### src/rtl/b01_serial_collector.sv
// Collects the b01 serial result stream into WIDTH-bit words (LSB first) with a
// sticky per-word overflow flag, presented on a valid/ready port with one hold stage.
module b01_serial_collector #(
  parameter int WIDTH = 8,
  parameter int CNT_W = 8
) (
  input  logic             clock,
  input  logic             reset,
  input  logic             bit_valid,
  input  logic             sof,
  input  logic             outp_in,
  input  logic             overflw_in,
  output logic [WIDTH-1:0] word_data,
  output logic             word_ovf,
  output logic             word_valid,
  input  logic             word_ready,
  output logic [CNT_W-1:0] drop_cnt,
  output logic             busy
);

  // state | meaning
  // IDLE  | no partial word; next qualified bit starts a new word
  // SHIFT | partial word being assembled
  // HOLD  | completed word parked in shift reg, output register still occupied
  localparam logic [1:0] IDLE  = 2'd0;
  localparam logic [1:0] SHIFT = 2'd1;
  localparam logic [1:0] HOLD  = 2'd2;

  localparam int CW = $clog2(WIDTH + 1);

  logic [1:0]       state_q, state_d;
  logic [WIDTH-1:0] shreg_q, shreg_d;
  logic [CW-1:0]    cnt_q, cnt_d;
  logic             ovf_acc_q, ovf_acc_d;
  logic [WIDTH-1:0] word_data_q, word_data_d;
  logic             word_ovf_q, word_ovf_d;
  logic             word_valid_q, word_valid_d;
  logic [CNT_W-1:0] drop_cnt_q, drop_cnt_d;

  logic             handshake;
  logic             out_free;
  logic             restart;
  logic [CW-1:0]    idx;
  logic [WIDTH-1:0] acc_sh;
  logic             acc_ovf;
  logic [CW-1:0]    acc_cnt;

  assign handshake = word_valid_q & word_ready;
  assign out_free  = ~word_valid_q | handshake;

  // sof (or an idle start) restarts the word at bit 0, discarding any partial bits
  assign restart = (state_q == IDLE) | sof;
  assign idx     = restart ? '0 : cnt_q;
  assign acc_sh  = (restart ? '0 : shreg_q) | ({{(WIDTH-1){1'b0}}, outp_in} << idx);
  assign acc_ovf = (restart ? 1'b0 : ovf_acc_q) | overflw_in;
  assign acc_cnt = idx + CW'(1);

  always_comb begin
    state_d      = state_q;
    shreg_d      = shreg_q;
    cnt_d        = cnt_q;
    ovf_acc_d    = ovf_acc_q;
    word_data_d  = word_data_q;
    word_ovf_d   = word_ovf_q;
    word_valid_d = word_valid_q & ~handshake;
    drop_cnt_d   = drop_cnt_q;

    case (state_q)
      IDLE, SHIFT: begin
        if (bit_valid) begin
          if (acc_cnt == CW'(WIDTH)) begin
            if (out_free) begin
              word_data_d  = acc_sh;
              word_ovf_d   = acc_ovf;
              word_valid_d = 1'b1;
              shreg_d      = '0;
              ovf_acc_d    = 1'b0;
              cnt_d        = '0;
              state_d      = IDLE;
            end else begin
              shreg_d   = acc_sh;
              ovf_acc_d = acc_ovf;
              cnt_d     = acc_cnt;
              state_d   = HOLD;
            end
          end else begin
            shreg_d   = acc_sh;
            ovf_acc_d = acc_ovf;
            cnt_d     = acc_cnt;
            state_d   = SHIFT;
          end
        end
      end
      HOLD: begin
        if (bit_valid && (drop_cnt_q != '1)) begin
          drop_cnt_d = drop_cnt_q + CNT_W'(1);
        end
        // held word replaces the one being consumed, so word_valid stays high
        if (handshake) begin
          word_data_d  = shreg_q;
          word_ovf_d   = ovf_acc_q;
          word_valid_d = 1'b1;
          shreg_d      = '0;
          ovf_acc_d    = 1'b0;
          cnt_d        = '0;
          state_d      = IDLE;
        end
      end
      default: begin
        state_d = IDLE;
      end
    endcase
  end

  always_ff @(posedge clock or negedge reset) begin
    if (!reset) begin
      state_q      <= IDLE;
      shreg_q      <= '0;
      cnt_q        <= '0;
      ovf_acc_q    <= 1'b0;
      word_data_q  <= '0;
      word_ovf_q   <= 1'b0;
      word_valid_q <= 1'b0;
      drop_cnt_q   <= '0;
    end else begin
      state_q      <= state_d;
      shreg_q      <= shreg_d;
      cnt_q        <= cnt_d;
      ovf_acc_q    <= ovf_acc_d;
      word_data_q  <= word_data_d;
      word_ovf_q   <= word_ovf_d;
      word_valid_q <= word_valid_d;
      drop_cnt_q   <= drop_cnt_d;
    end
  end

  assign word_data  = word_data_q;
  assign word_ovf   = word_ovf_q;
  assign word_valid = word_valid_q;
  assign drop_cnt   = drop_cnt_q;
  assign busy       = (state_q != IDLE);

endmodule

### config.mk
export PLATFORM = asap7
export DESIGN_NAME = b01_serial_collector
export DESIGN_NICKNAME = d
export VERILOG_FILES = /design/src/rtl/b01_serial_collector.sv
export SDC_FILE = /design/constraint.sdc
export NUM_CORES = 1
export LEC_CHECK = 0
export ABC_CLOCK_PERIOD_IN_PS = 350
export BUFFER_PORTS_ARGS = -buffer_cell BUFx2_ASAP7_75t_R
export CAP_MARGIN = 15
export CORE_UTILIZATION = 26
export CORNER = TC
export DETAILED_ROUTE_END_ITERATION = 16
export PLACE_DENSITY = 0.56
export SLEW_MARGIN = 10
export SYNTH_ARGS = -nofsm -noshare
export SYNTH_HDL_FRONTEND = slang
export SYNTH_SLANG_ARGS = --single-unit
### constraint.sdc
# times in ps, capacitances in fF
create_clock -name clock -period 350 [get_ports clock]
set_input_delay 70 -clock clock [delete_from_list [all_inputs] [get_ports clock]]
set_output_delay 70 -clock clock [all_outputs]
set_load 1 [all_outputs]
# == After elaboration in Yosys (flattened, before gate mapping) ==
# Cells that the tools add are included.
# op_classes
eq_ne,8
n_shift,1
muxes,38
n_addsub,2
n_bitwise,8
reduce_logical,9
# op_table
cell,count
8-bit 2-to-1 mux,9
8-bit case mux with 2 select lines,2
4-bit 2-to-1 mux,5
1-bit 2-to-1 mux,13
"8-bit by 1-bit adder with 8-bit output, second input constant",1
2-bit 2-to-1 mux,4
"2-bit inequality test, second input constant",4
"8-bit inequality test, second input constant",1
8-bit bitwise OR,1
4-bit case mux with 2 select lines,1
1-bit by 4-bit << shifter with 8-bit output,1
1-bit case mux with 2 select lines,3
5-bit AND reduction,1
"4-bit by 1-bit adder with 4-bit output, second input constant",1
"4-bit equality test, second input constant",1
2-bit case mux with 2 select lines,1
2-bit AND reduction,2
2-bit nonzero test,2
1-bit bitwise OR,3
3-bit AND reduction,1
1-bit bitwise AND,2
"2-bit by 1-bit equality test with 1-bit output, second input constant",1
"2-bit equality test, second input constant",1
2-bit zero test,1
other kinds (3),4
# totals
reg_bits,33
output_inout_bits,19
wordCells,74
in_bits,7

# == Depth between registers and ports, before layout ==
# Gate-level depths: netlist (run 1).
# logic_depth
ltp_word,9
depth_mapped,6
mapped_depth_nobuf,4

# == Worst setup path before layout (run 1) ==
# Ideal clock, no wire load.
# synth_path
path_type,reg-to-reg
start,register state_q[1]
end,"register word_data_q[2], in the netlist word_data[2]"
setup_time_ps,19.0
n_path_buf,2
path_slack_ps,86.6
t_arrival_ps,244.4
stages_incl_launch_ff,7
period_less_slack_ps,263.4
required_ps,331.0
path_cell_list,DFFASRHQNx1 > BUFx3 > INVx2 > AO31x2 > BUFx2 > AO31x2 > OA31x2
# synth_via
elab_chain_cells,9
word_cells_on_any_way,21
classes_between,add/sub (1); eq/ne (7); shift (1); mux (6); bitwise (2); reduce/logical (4)
# synth_rtl
item,line,rtl
from (decl),31,"logic [1:0] state_q, state_d;"
from (signal assigned),126,state_q <= state_d;
"parallel branches: the longest is 9 deep, another holds 4-bit by 1-bit adder with 4-bit output",-,
to (signal assigned),130,word_data_q <= word_data_d;
to (decl),35,"logic [WIDTH-1:0] word_data_q, word_data_d;"
# Parallel ways; which one is timed is not known. The select of a mux whose other input is x is not followed.
# A chain may end at the register's enable or synchronous reset.

# == Worst setup path in the final report (run 1) ==
# layout_path
start,register state_q[1]
end,output port busy
# layout_via
elab_chain_cells,1
# layout_rtl
item,line,rtl
2-bit nonzero test,141,assign busy = (state_q != IDLE);
to (decl),18,output logic busy
# Every way passes these cells.

==> impl_metrics.json, run 1 <==
{
  "rrSetupSlack_ps": 50,
  "cts_setup_buffers": 0,
  "fin_crit_sh_pct": 85.87,
  "period_needed_ps": 300.6,
  "reg2reg_to": "word_data[6]",
  "cts_buffers": 5,
  "top_layer": "M5",
  "seq_power_share_pct": 38.6,
  "via_count": 2098,
  "drive_above_1_share_pct": 32.31,
  "tritoncts": "built",
  "grt_pass1_wl_um": 974,
  "cp_num_cells": 2,
  "grt_max_degree": 34,
  "hp-class": "in2reg",
  "min_path_cells": 2,
  "place_congestion": 0.5690,
  "initial_core_util_pct": 26.42,
  "hold_end": "state_q[0]",
  "dieArea_um2": 160.5,
  "clockPowerShare_pct": 40.9,
  "p_sw_uw": 66.16,
  "cts_resized": 0,
  "synth_top_cell_by_area": "DFFASRHQNx1",
  "syn_area_per_cell_um2": 0.1465,
  "path_max_fanout": 14,
  "pin_count": 26,
  "p_leak_nw": 25.14,
  "crit_buf_inv": 1,
  "syn_area_um2": 29.60,
  "synthTopCellsByArea": "DFFASRHQNx1 (42%), AO31x2 (8.7%), INVx1 (5.3%)",
  "switching_share_pct": 29.89,
  "worstReg2RegStart": "state_q[1]",
  "rsz0062_at_grt": "false",
  "insertion_delay_ps": 55,
  "finalSetupViolations": 0,
  "track_usage_pct": 4.630,
  "worstRegToRegCells": 4,
  "synth.most_common_cell": "INVx1",
  "status": "finished, final reports clean",
  "cts-root-buf": "BUFx4",
  "crit_slowest_cell": "DFFASRHQNx1",
  "p_int_uw": 155.2,
  "dr.pass1.iters": 3,
  "fmax_mhz": 3327,
  "power_density_mw_per_mm2": 6274,
  "finalNetCount": 266,
  "synth_cells": 202,
  "m2Wirelength_um": 240,
  "seq_area_frac_synth_pct": 42.27,
  "fin_skew_ps": 3.819,
  "max_cap_viol_count": 0,
  "dp_hpwl_um": 437.1,
  "critPathTopFamily": "flip-flops",
  "diodes": 0,
  "synth_commonest_cells": "INVx1 (36), DFFASRHQNx1 (33), AND3x1 (13)",
  "wirelength_um": 596,
  "tightest_slew_ps": 150.0,
  "drv_slew": 0,
  "post_drt_via_cell_ratio": 6.207,
  "power_frac_comb_pct": 20.5,
  "vdd_drop_max_mv": 2.166,
  "drc": 0,
  "routedWlPerCell_um": 1.763,
  "cts_sinks": 33,
  "place_ws_ps": 56.41,
  "setup_ws_ps": 49.44,
  "clk_pin_slew_ps": 21,
  "critPathCaptureType": "output pin",
  "clock_path_buffers": 2,
  "rows": 39,
  "die_h_um": 12.67,
  "drtIter0Drc": 68,
  "path_cells": "NAND2x1, BUFx2",
  "portBuffers": 25,
  "dr_wl_m4_um": 53,
  "overflow": 0,
  "worstSetupPathType": "reg2out",
  "cts_hold_buf": 0,
  "crit_arrival_ps": 231,
  "yosysTopAreaCellShare_pct": 42.27,
  "core_area_um2": 112.0,
  "first_global_vias": 1983,
  "htreeDepth": 2,
  "required_ps": 280,
  "ys_seq_elements": 33,
  "slew-limit-headroom_pct": 53.13,
  "route.m3.wl_um": 289,
  "synth_cell_types": 34,
  "cp-start-kind": "flip-flop",
  "finalHoldViolCount": 0,
  "ys.flop_type": "DFFASRHQNx1",
  "postRouteAntennaNets": 0,
  "setup-tns-final_ps": 0,
  "hold_start": "bit_valid",
  "cp_slowest_stage_delay_ps": 107,
  "synthToLayoutAreaGrowth_pct": 19.21,
  "yosys_warnings": 1,
  "async_reset_ff_share_pct": 100.0,
  "die_w_um": 12.67
}
## metrics by stage
step	cells	power, mW	hold slack (ps)	utilization, %	cell area (um^2)
5_1_grt	338	0.2298	32.83	31.50	35.28
3_5_place_dp	330	0.1331	61.45	30.61	34.29
3_3_place_gp	330	0.1331	60.95	30.61	34.29
6_report	338	0.2214	34.67	31.50	35.28
2_1_floorplan	234	0.1236	48.84	-	31.00
4_1_cts	338	0.2234	33.32	31.50	35.28
## state kept, by name, indices dropped and copies added, names as in the netlist
signal	flops
drop_cnt	8
shreg_q	8
word_data	8
word_valid	1
state_q	2
cnt_q	4
word_ovf	1
ovf_acc_q	1
## kinds of logic (layout without fill, tap and decap cells)
| family | after synthesis | count (layout) | share of synthesized area (%) |
|---|---|---|---|
| buffers and inverters | 48 | 74 | 9.409 |
| AND/OR/NAND/NOR | 53 | 53 | 16.85 |
| flip-flops | 33 | 33 | 42.27 |
| other | 1 | 33 | 0.1478 |
| XOR/XNOR | 4 | 4 | 2.167 |
| AO/OA/AOI/OAI | 63 | 63 | 29.16 |
## placed cells by master, fill, tap and decap left out, types with 4 or more instances in the layout
cell         count
AND2x2           9
OR3x1            5
INVx1           36
AO32x1          11
AOI21x1          4
BUFx4            5
BUFx2           26
DFFASRHQNx1     33
TIEHIx1         33
AO21x1          12
AND4x1           8
XNOR2x2          4
AO31x2          11
BUFx3            4
OA21x2          11
AND3x1          13
NAND2x1          6
## area by class of cell
type                       instances  area (um^2)
timing repair buffer              29        2.172
multi-input combinational        120        14.26
sequential                        33        12.51
fill                             540        76.73
tie                               33        1.443
clock buffer                       8       0.9914
inverter                          37        1.633
tap                               78        2.274
## power groups by stage
stage               Clock (mW)  Combinational, mW  Sequential (mW)
floorplan                    0             0.0366           0.0869
global placement             0             0.0454           0.0878
detailed placement           0             0.0453           0.0878
CTS                     0.0924             0.0456           0.0854
global route            0.0959             0.0481           0.0857
finish                  0.0906             0.0454           0.0854
## how the worst max path moves through the flow
stage          startpoint      endpoint
2_1_floorplan  state_q[1]  word_data[2]
3_3_place_gp   state_q[1]  word_data[5]
3_5_place_dp   state_q[1]  word_data[5]
4_1_cts        state_q[1]          busy
5_1_grt        state_q[1]          busy
6_report       state_q[1]          busy
## per-layer routing
metal | global-route usage, % | up-vias
M7 | 0 | -
M6 | 0 | 0
M5 | 0.9886 | 0
M4 | 1.914 | 21
M3 | 9.023 | 115
M2 | 10.74 | 1163
M1 | - | 799
No activity file was read; power rests on OpenSTA's default activity.
==> inputs of run 2 (changes only) <==
ABC_AREA = 1   (was default)
CORE_MARGIN = 1   (was default)
==> run 2 against run 1 <==
First-iteration DRC count down 63%. Synthesized area increased by 6.0%. Worst hold slack improved by 3.9 ps. Largest cell class unchanged. Largest power group unchanged.
==> impl_metrics.json, run 2 <==
{
  "status": "finished, final reports clean",
  "cts_buffers": 5,
  "hp-class": "in2async",
  "path_cells": "BUFx3, INVx1, NOR2x1, INVx3, OA21x2, AO21x1, OAI21x1",
  "grt_pass1_wl_um": 995,
  "critPathTopFamily": "compound AO/OA/AOI/OAI gates",
  "power_density_mw_per_mm2": 5357,
  "final_cell_mix": "INVx1 (43), OAI21x1 (38), DFFASRHQNx1 (33), TIEHIx1 (33), NAND2x1 (31)",
  "die_w_um": 12.99,
  "pin_count": 26,
  "initial_core_util_pct": 26.63,
  "p_int_uw": 139.4,
  "vdd_drop_max_mv": 1.930,
  "drtIter0Drc": 25,
  "cts-root-buf": "BUFx4",
  "slew-limit-headroom_pct": 52.87,
  "dieArea_um2": 168.6,
  "routedWlPerCell_um": 1.604,
  "dr.pass1.iters": 3,
  "crit_arrival_ps": 336,
  "drc": 0,
  "crit_slowest_cell": "DFFASRHQNx1",
  "async_reset_ff_share_pct": 100.0,
  "synthTopCellsByArea": "DFFASRHQNx1 (40%), OAI21x1 (14%), NAND2x1 (8.6%)",
  "syn_area_per_cell_um2": 0.1347,
  "wirelength_um": 603,
  "power_frac_comb_pct": 15.1,
  "rsz0062_at_grt": "false",
  "max_cap_viol_count": 0,
  "fin_crit_sh_pct": 85.72,
  "crit_buf_inv": 3,
  "setup_ws_ps": 49.99,
  "cts_hold_buf": 0,
  "track_usage_pct": 4.649,
  "place_congestion": 0.5420,
  "syn_area_um2": 31.38,
  "period_needed_ps": 300.0,
  "required_ps": 386,
  "p_leak_nw": 29.23,
  "place_ws_ps": 45.77,
  "ys_seq_elements": 33,
  "diodes": 0,
  "utilization_pct": 32.07,
  "placedCellCount": 368,
  "finalSetupViolations": 0,
  "clk_pin_slew_ps": 22,
  "setup-tns-final_ps": 0,
  "clock_path_buffers": 2,
  "worstSetupPathType": "reg2reg",
  "holdWs_ps": 38.58,
  "synth_top_cell_by_area": "DFFASRHQNx1",
  "synth_commonest_cells": "INVx1 (43), OAI21x1 (38), DFFASRHQNx1 (33)",
  "core_area_um2": 117.8,
  "switching_share_pct": 31.10,
  "fmax_mhz": 3333,
  "synthToLayoutAreaGrowth_pct": 20.40,
  "portBuffers": 25,
  "synth.most_common_cell": "INVx1",
  "tightest_slew_ps": 150.8,
  "cts_resized": 0,
  "critPathCaptureType": "flip-flop",
  "die_h_um": 12.99,
  "tritoncts": "built",
  "worstReg2RegStart": "state_q[0]",
  "drv_slew": 0,
  "finalNetCount": 302,
  "stdcell_count": 376,
  "overflow": 0,
  "p_sw_uw": 62.93,
  "postRouteAntennaNets": 0,
  "htreeDepth": 2,
  "first_global_vias": 2057,
  "finalHoldViolCount": 0,
  "final_common_cell": "INVx1",
  "cts_sinks": 33,
  "fin_skew_ps": 3.537,
  "cp_slowest_stage_delay_ps": 64,
  "yosysTopAreaCellShare_pct": 39.87,
  "grt_max_degree": 34,
  "worstRegToRegCells": 7,
  "dp_hpwl_um": 467.7,
  "seq_area_frac_synth_pct": 39.87,
  "seq_power_share_pct": 37.8,
  "path_max_fanout": 12,
  "cts_setup_buffers": 0,
  "via_count": 2132,
  "synth_cell_types": 31,
  "post_drt_via_cell_ratio": 5.670,
  "insertion_delay_ps": 56,
  "cp-start-kind": "flip-flop",
  "clockPowerShare_pct": 47.2,
  "ys.flop_type": "DFFASRHQNx1",
  "synth_cells": 233,
  "rows": 40,
  "yosys_warnings": 1,
  "reg2reg_to": "shreg_q[0]",
  "drive_above_1_share_pct": 20.95,
  "rrSetupSlack_ps": 50
}
==> run 2: cell count changes after synthesis, moves of 9 or more <==
cell,delta
NAND2x1,+25
OAI21x1,+37
AOI21x1,+10
NOR2x1,+9
OA21x2,-9
AO31x2,-11
==> run 2: worst max path at each step <==
stage / endpoint / start / slack (ps) / depth (start not counted)
floorplan: word_data[0] / state_q[1] / 78 / 8
global placement: word_data[4] / sof / 49 / 8
detailed placement: shreg_q[4] / state_q[0] / 46 / 7
CTS: shreg_q[3] / state_q[0] / 48 / 7
global route: shreg_q[3] / state_q[0] / 36 / 7
finish: shreg_q[0] / state_q[0] / 50 / 7
==> run 2: kinds of logic after synthesis <==
group,count (synthesis),synth area share (%)
buffers and inverters,54,9.061
xor gates and xnor gates,7,3.578
and+or+nand+nor,67,20.91
DFF,33,39.87
AOI/OAI and AO/OA,71,26.44
other,1,0.1394
==> run 2: layout make-up <==
class                           count  area (um^2)
Fill cell                         585        80.03
Multi-Input combinational cell    145        15.98
Sequential cell                    33        12.51
Timing Repair Buffer               31        2.347
Tap cell                           80        2.333
Inverter                           46        2.100
Tie cell                           33        1.443
Clock buffer                        8        1.064
==> run 2: layer usage <==
metal | track usage [%] | wire, um | up-vias
M7 | 0 | 0 | -
M5 | 0.9145 | 13 | 0
M3 | 9.353 | 296 | 63
M4 | 1.531 | 30 | 19
M2 | 10.86 | 261 | 1216
M1 | - | - | 834
M6 | 0 | 0 | 0
==> run 2: power groups by stage <==
stage	logic (mW)	clock network [mW]	registers [mW]
finish	0.0305	0.0955	0.0764
global route	0.0327	0.101	0.0766
CTS	0.0307	0.0970	0.0764
detailed placement	0.0307	0	0.0785
global placement	0.0305	0	0.0785
floorplan	0.0236	0	0.0783
==> run 2: per-stage QoR <==
stage               instance area, um^2  power, mW
CTS                               37.78     0.2041
global route                      37.78     0.2101
finish                            37.78     0.2024
detailed placement                36.71     0.1092
global placement                  36.71     0.1091
floorplan                         32.78     0.1020
==> inputs of run 3 (changes only) <==
MAX_ROUTING_LAYER = M5   (was default)
==> run 3 against run 2 <==
Clock power is 5.4% lower. Die area stayed put. Worst hold slack better by 0.83 ps. Clock-buffer cell count stayed put. Sequential cell count stayed put. Final cell count stayed put. Largest cell class unchanged. Largest power group unchanged.
==> impl_metrics.json, run 3 (synthesized netlist as in run 2, its figures left out) <==
{
  "drc": 0,
  "tightest_slew_ps": 149.0,
  "pin_count": 26,
  "critPathCaptureType": "flip-flop",
  "cts-root-buf": "BUFx4",
  "slew-limit-headroom_pct": 53.42,
  "placedCellCount": 368,
  "fmax_mhz": 3294,
  "grt_pass1_wl_um": 999,
  "core_area_um2": 117.8,
  "power_frac_comb_pct": 15.5,
  "via_count": 2131,
  "drv_slew": 0,
  "multi_input_area_um2": 15.98,
  "cp_slowest_stage_delay_ps": 64,
  "holdWs_ps": 39.42,
  "finalSetupViolations": 0,
  "cp-start-kind": "flip-flop",
  "place_area_um2": 36.71,
  "rows": 40,
  "htreeDepth": 2,
  "final_common_cell": "INVx1",
  "rsz0062_at_grt": "false",
  "routedWlPerCell_um": 1.614,
  "clock_path_buffers": 2,
  "fillers": 591,
  "drtIter0Drc": 20,
  "overflow": 0,
  "dp_hpwl_um": 468.8,
  "status": "finished, final reports clean",
  "crit_slowest_cell": "DFFASRHQNx1",
  "reg2reg_to": "shreg_q[7]",
  "cp_num_cells": 7,
  "rrSetupSlack_ps": 46,
  "stdcell_count": 376,
  "final_cell_mix": "INVx1 (43), OAI21x1 (38), DFFASRHQNx1 (33), TIEHIx1 (33), NAND2x1 (31)",
  "cts_hold_buf": 0,
  "place_congestion": 0.5689,
  "fin_crit_sh_pct": 86.75,
  "required_ps": 385,
  "drive_above_1_share_pct": 20.95,
  "postRouteAntennaNets": 0,
  "finalNetCount": 302,
  "setup_ws_ps": 46.38,
  "synthToLayoutAreaGrowth_pct": 20.17,
  "post_drt_via_cell_ratio": 5.668,
  "portBuffers": 25,
  "cts_buffers": 5,
  "first_global_vias": 2069,
  "die_w_um": 12.99,
  "wirelength_um": 607,
  "p_leak_nw": 29.12,
  "max_cap_viol_count": 0,
  "p_sw_uw": 62.13,
  "clockPowerShare_pct": 45.8,
  "cts_setup_buffers": 0,
  "period_needed_ps": 303.6,
  "power_density_mw_per_mm2": 5233,
  "regArea_um2": 12.51,
  "place_ws_ps": 46.46,
  "crit_buf_inv": 3,
  "switching_share_pct": 31.49,
  "finalHoldViolCount": 0,
  "clk_pin_slew_ps": 20,
  "dieArea_um2": 168.6,
  "p_int_uw": 135.1,
  "seq_power_share_pct": 38.7,
  "fin_area_um2": 37.70,
  "worstReg2RegStart": "state_q[0]",
  "track_usage_pct": 6.030,
  "insertion_delay_ps": 54,
  "cts_sinks": 33,
  "setup-tns-final_ps": 0,
  "path_cells": "BUFx3, INVx1, NOR2x1, INVx3, OA21x2, AO21x1, OAI21x1",
  "critPathTopFamily": "compound AO/OA/AOI/OAI gates",
  "tritoncts": "built",
  "worstSetupPathType": "reg2reg",
  "crit_arrival_ps": 338,
  "initial_core_util_pct": 26.63,
  "cts_resized": 0,
  "hp-class": "in2async",
  "fin_skew_ps": 2.622,
  "dr.pass1.iters": 3,
  "diodes": 0,
  "grt_max_degree": 34,
  "worstRegToRegCells": 7,
  "path_max_fanout": 12,
  "die_h_um": 12.99,
  "vdd_drop_max_mv": 1.859
}
[run 3: cell types whose count changed in the layout (fill, tap and decap cells not counted)]
cell and delta:
BUFx8 -2, BUFx10 +1, BUFx2 +1
[run 3: worst max path at each step]
stage | startpoint | endpoint | slack [ps]
floorplan | state_q[1] | word_data[0] | 78
global placement | sof | word_data[4] | 49
detailed placement | state_q[0] | shreg_q[7] | 46
CTS | state_q[0] | shreg_q[7] | 47
global route | state_q[0] | shreg_q[3] | 34
finish | state_q[0] | shreg_q[7] | 46
[run 3: power groups by stage]
stage | combinational [mW] | sequential (mW) | clock, mW
global route | 0.0326 | 0.0766 | 0.0960
floorplan | 0.0236 | 0.0783 | 0
finish | 0.0306 | 0.0764 | 0.0903
global placement | 0.0305 | 0.0785 | 0
detailed placement | 0.0306 | 0.0786 | 0
CTS | 0.0307 | 0.0764 | 0.0923
[run 3: worst register-to-register path: stages (launching register included)]
cell	delay [ps]
DFFASRHQNx1	64
BUFx3	33
INVx1	17
NOR2x1	22
INVx3	10
OA21x2	45
AO21x1	68
OAI21x1	26
[run 3: through the flow]
stage	power, mW	util (%)
floorplan	0.1020	-
global placement	0.1091	31.16
detailed placement	0.1092	31.16
CTS	0.1994	32.01
global route	0.2051	32.01
finish	0.1973	32.01
[run 3: routing by layer]
layer / vias to the layer above / wire length, um / global-route usage (%)
M1: 834 / - / -
M2: 1202 / 250 / 10.50
M3: 76 / 301 / 9.445
M4: 19 / 41 / 1.651
M5: 0 / 13 / 0.9145
M6: 0 / 0 / -
M7: - / 0 / -
[run 3: area by class of cell]
cell class | count | share of cell area [%]
well taps | 80 | 6.187
clock buffers | 8 | 2.630
tie cells | 33 | 3.828
repair buffers | 31 | 6.226
inverters | 46 | 5.568
multi-input cells | 145 | 42.38
flip-flops and latches | 33 | 33.18
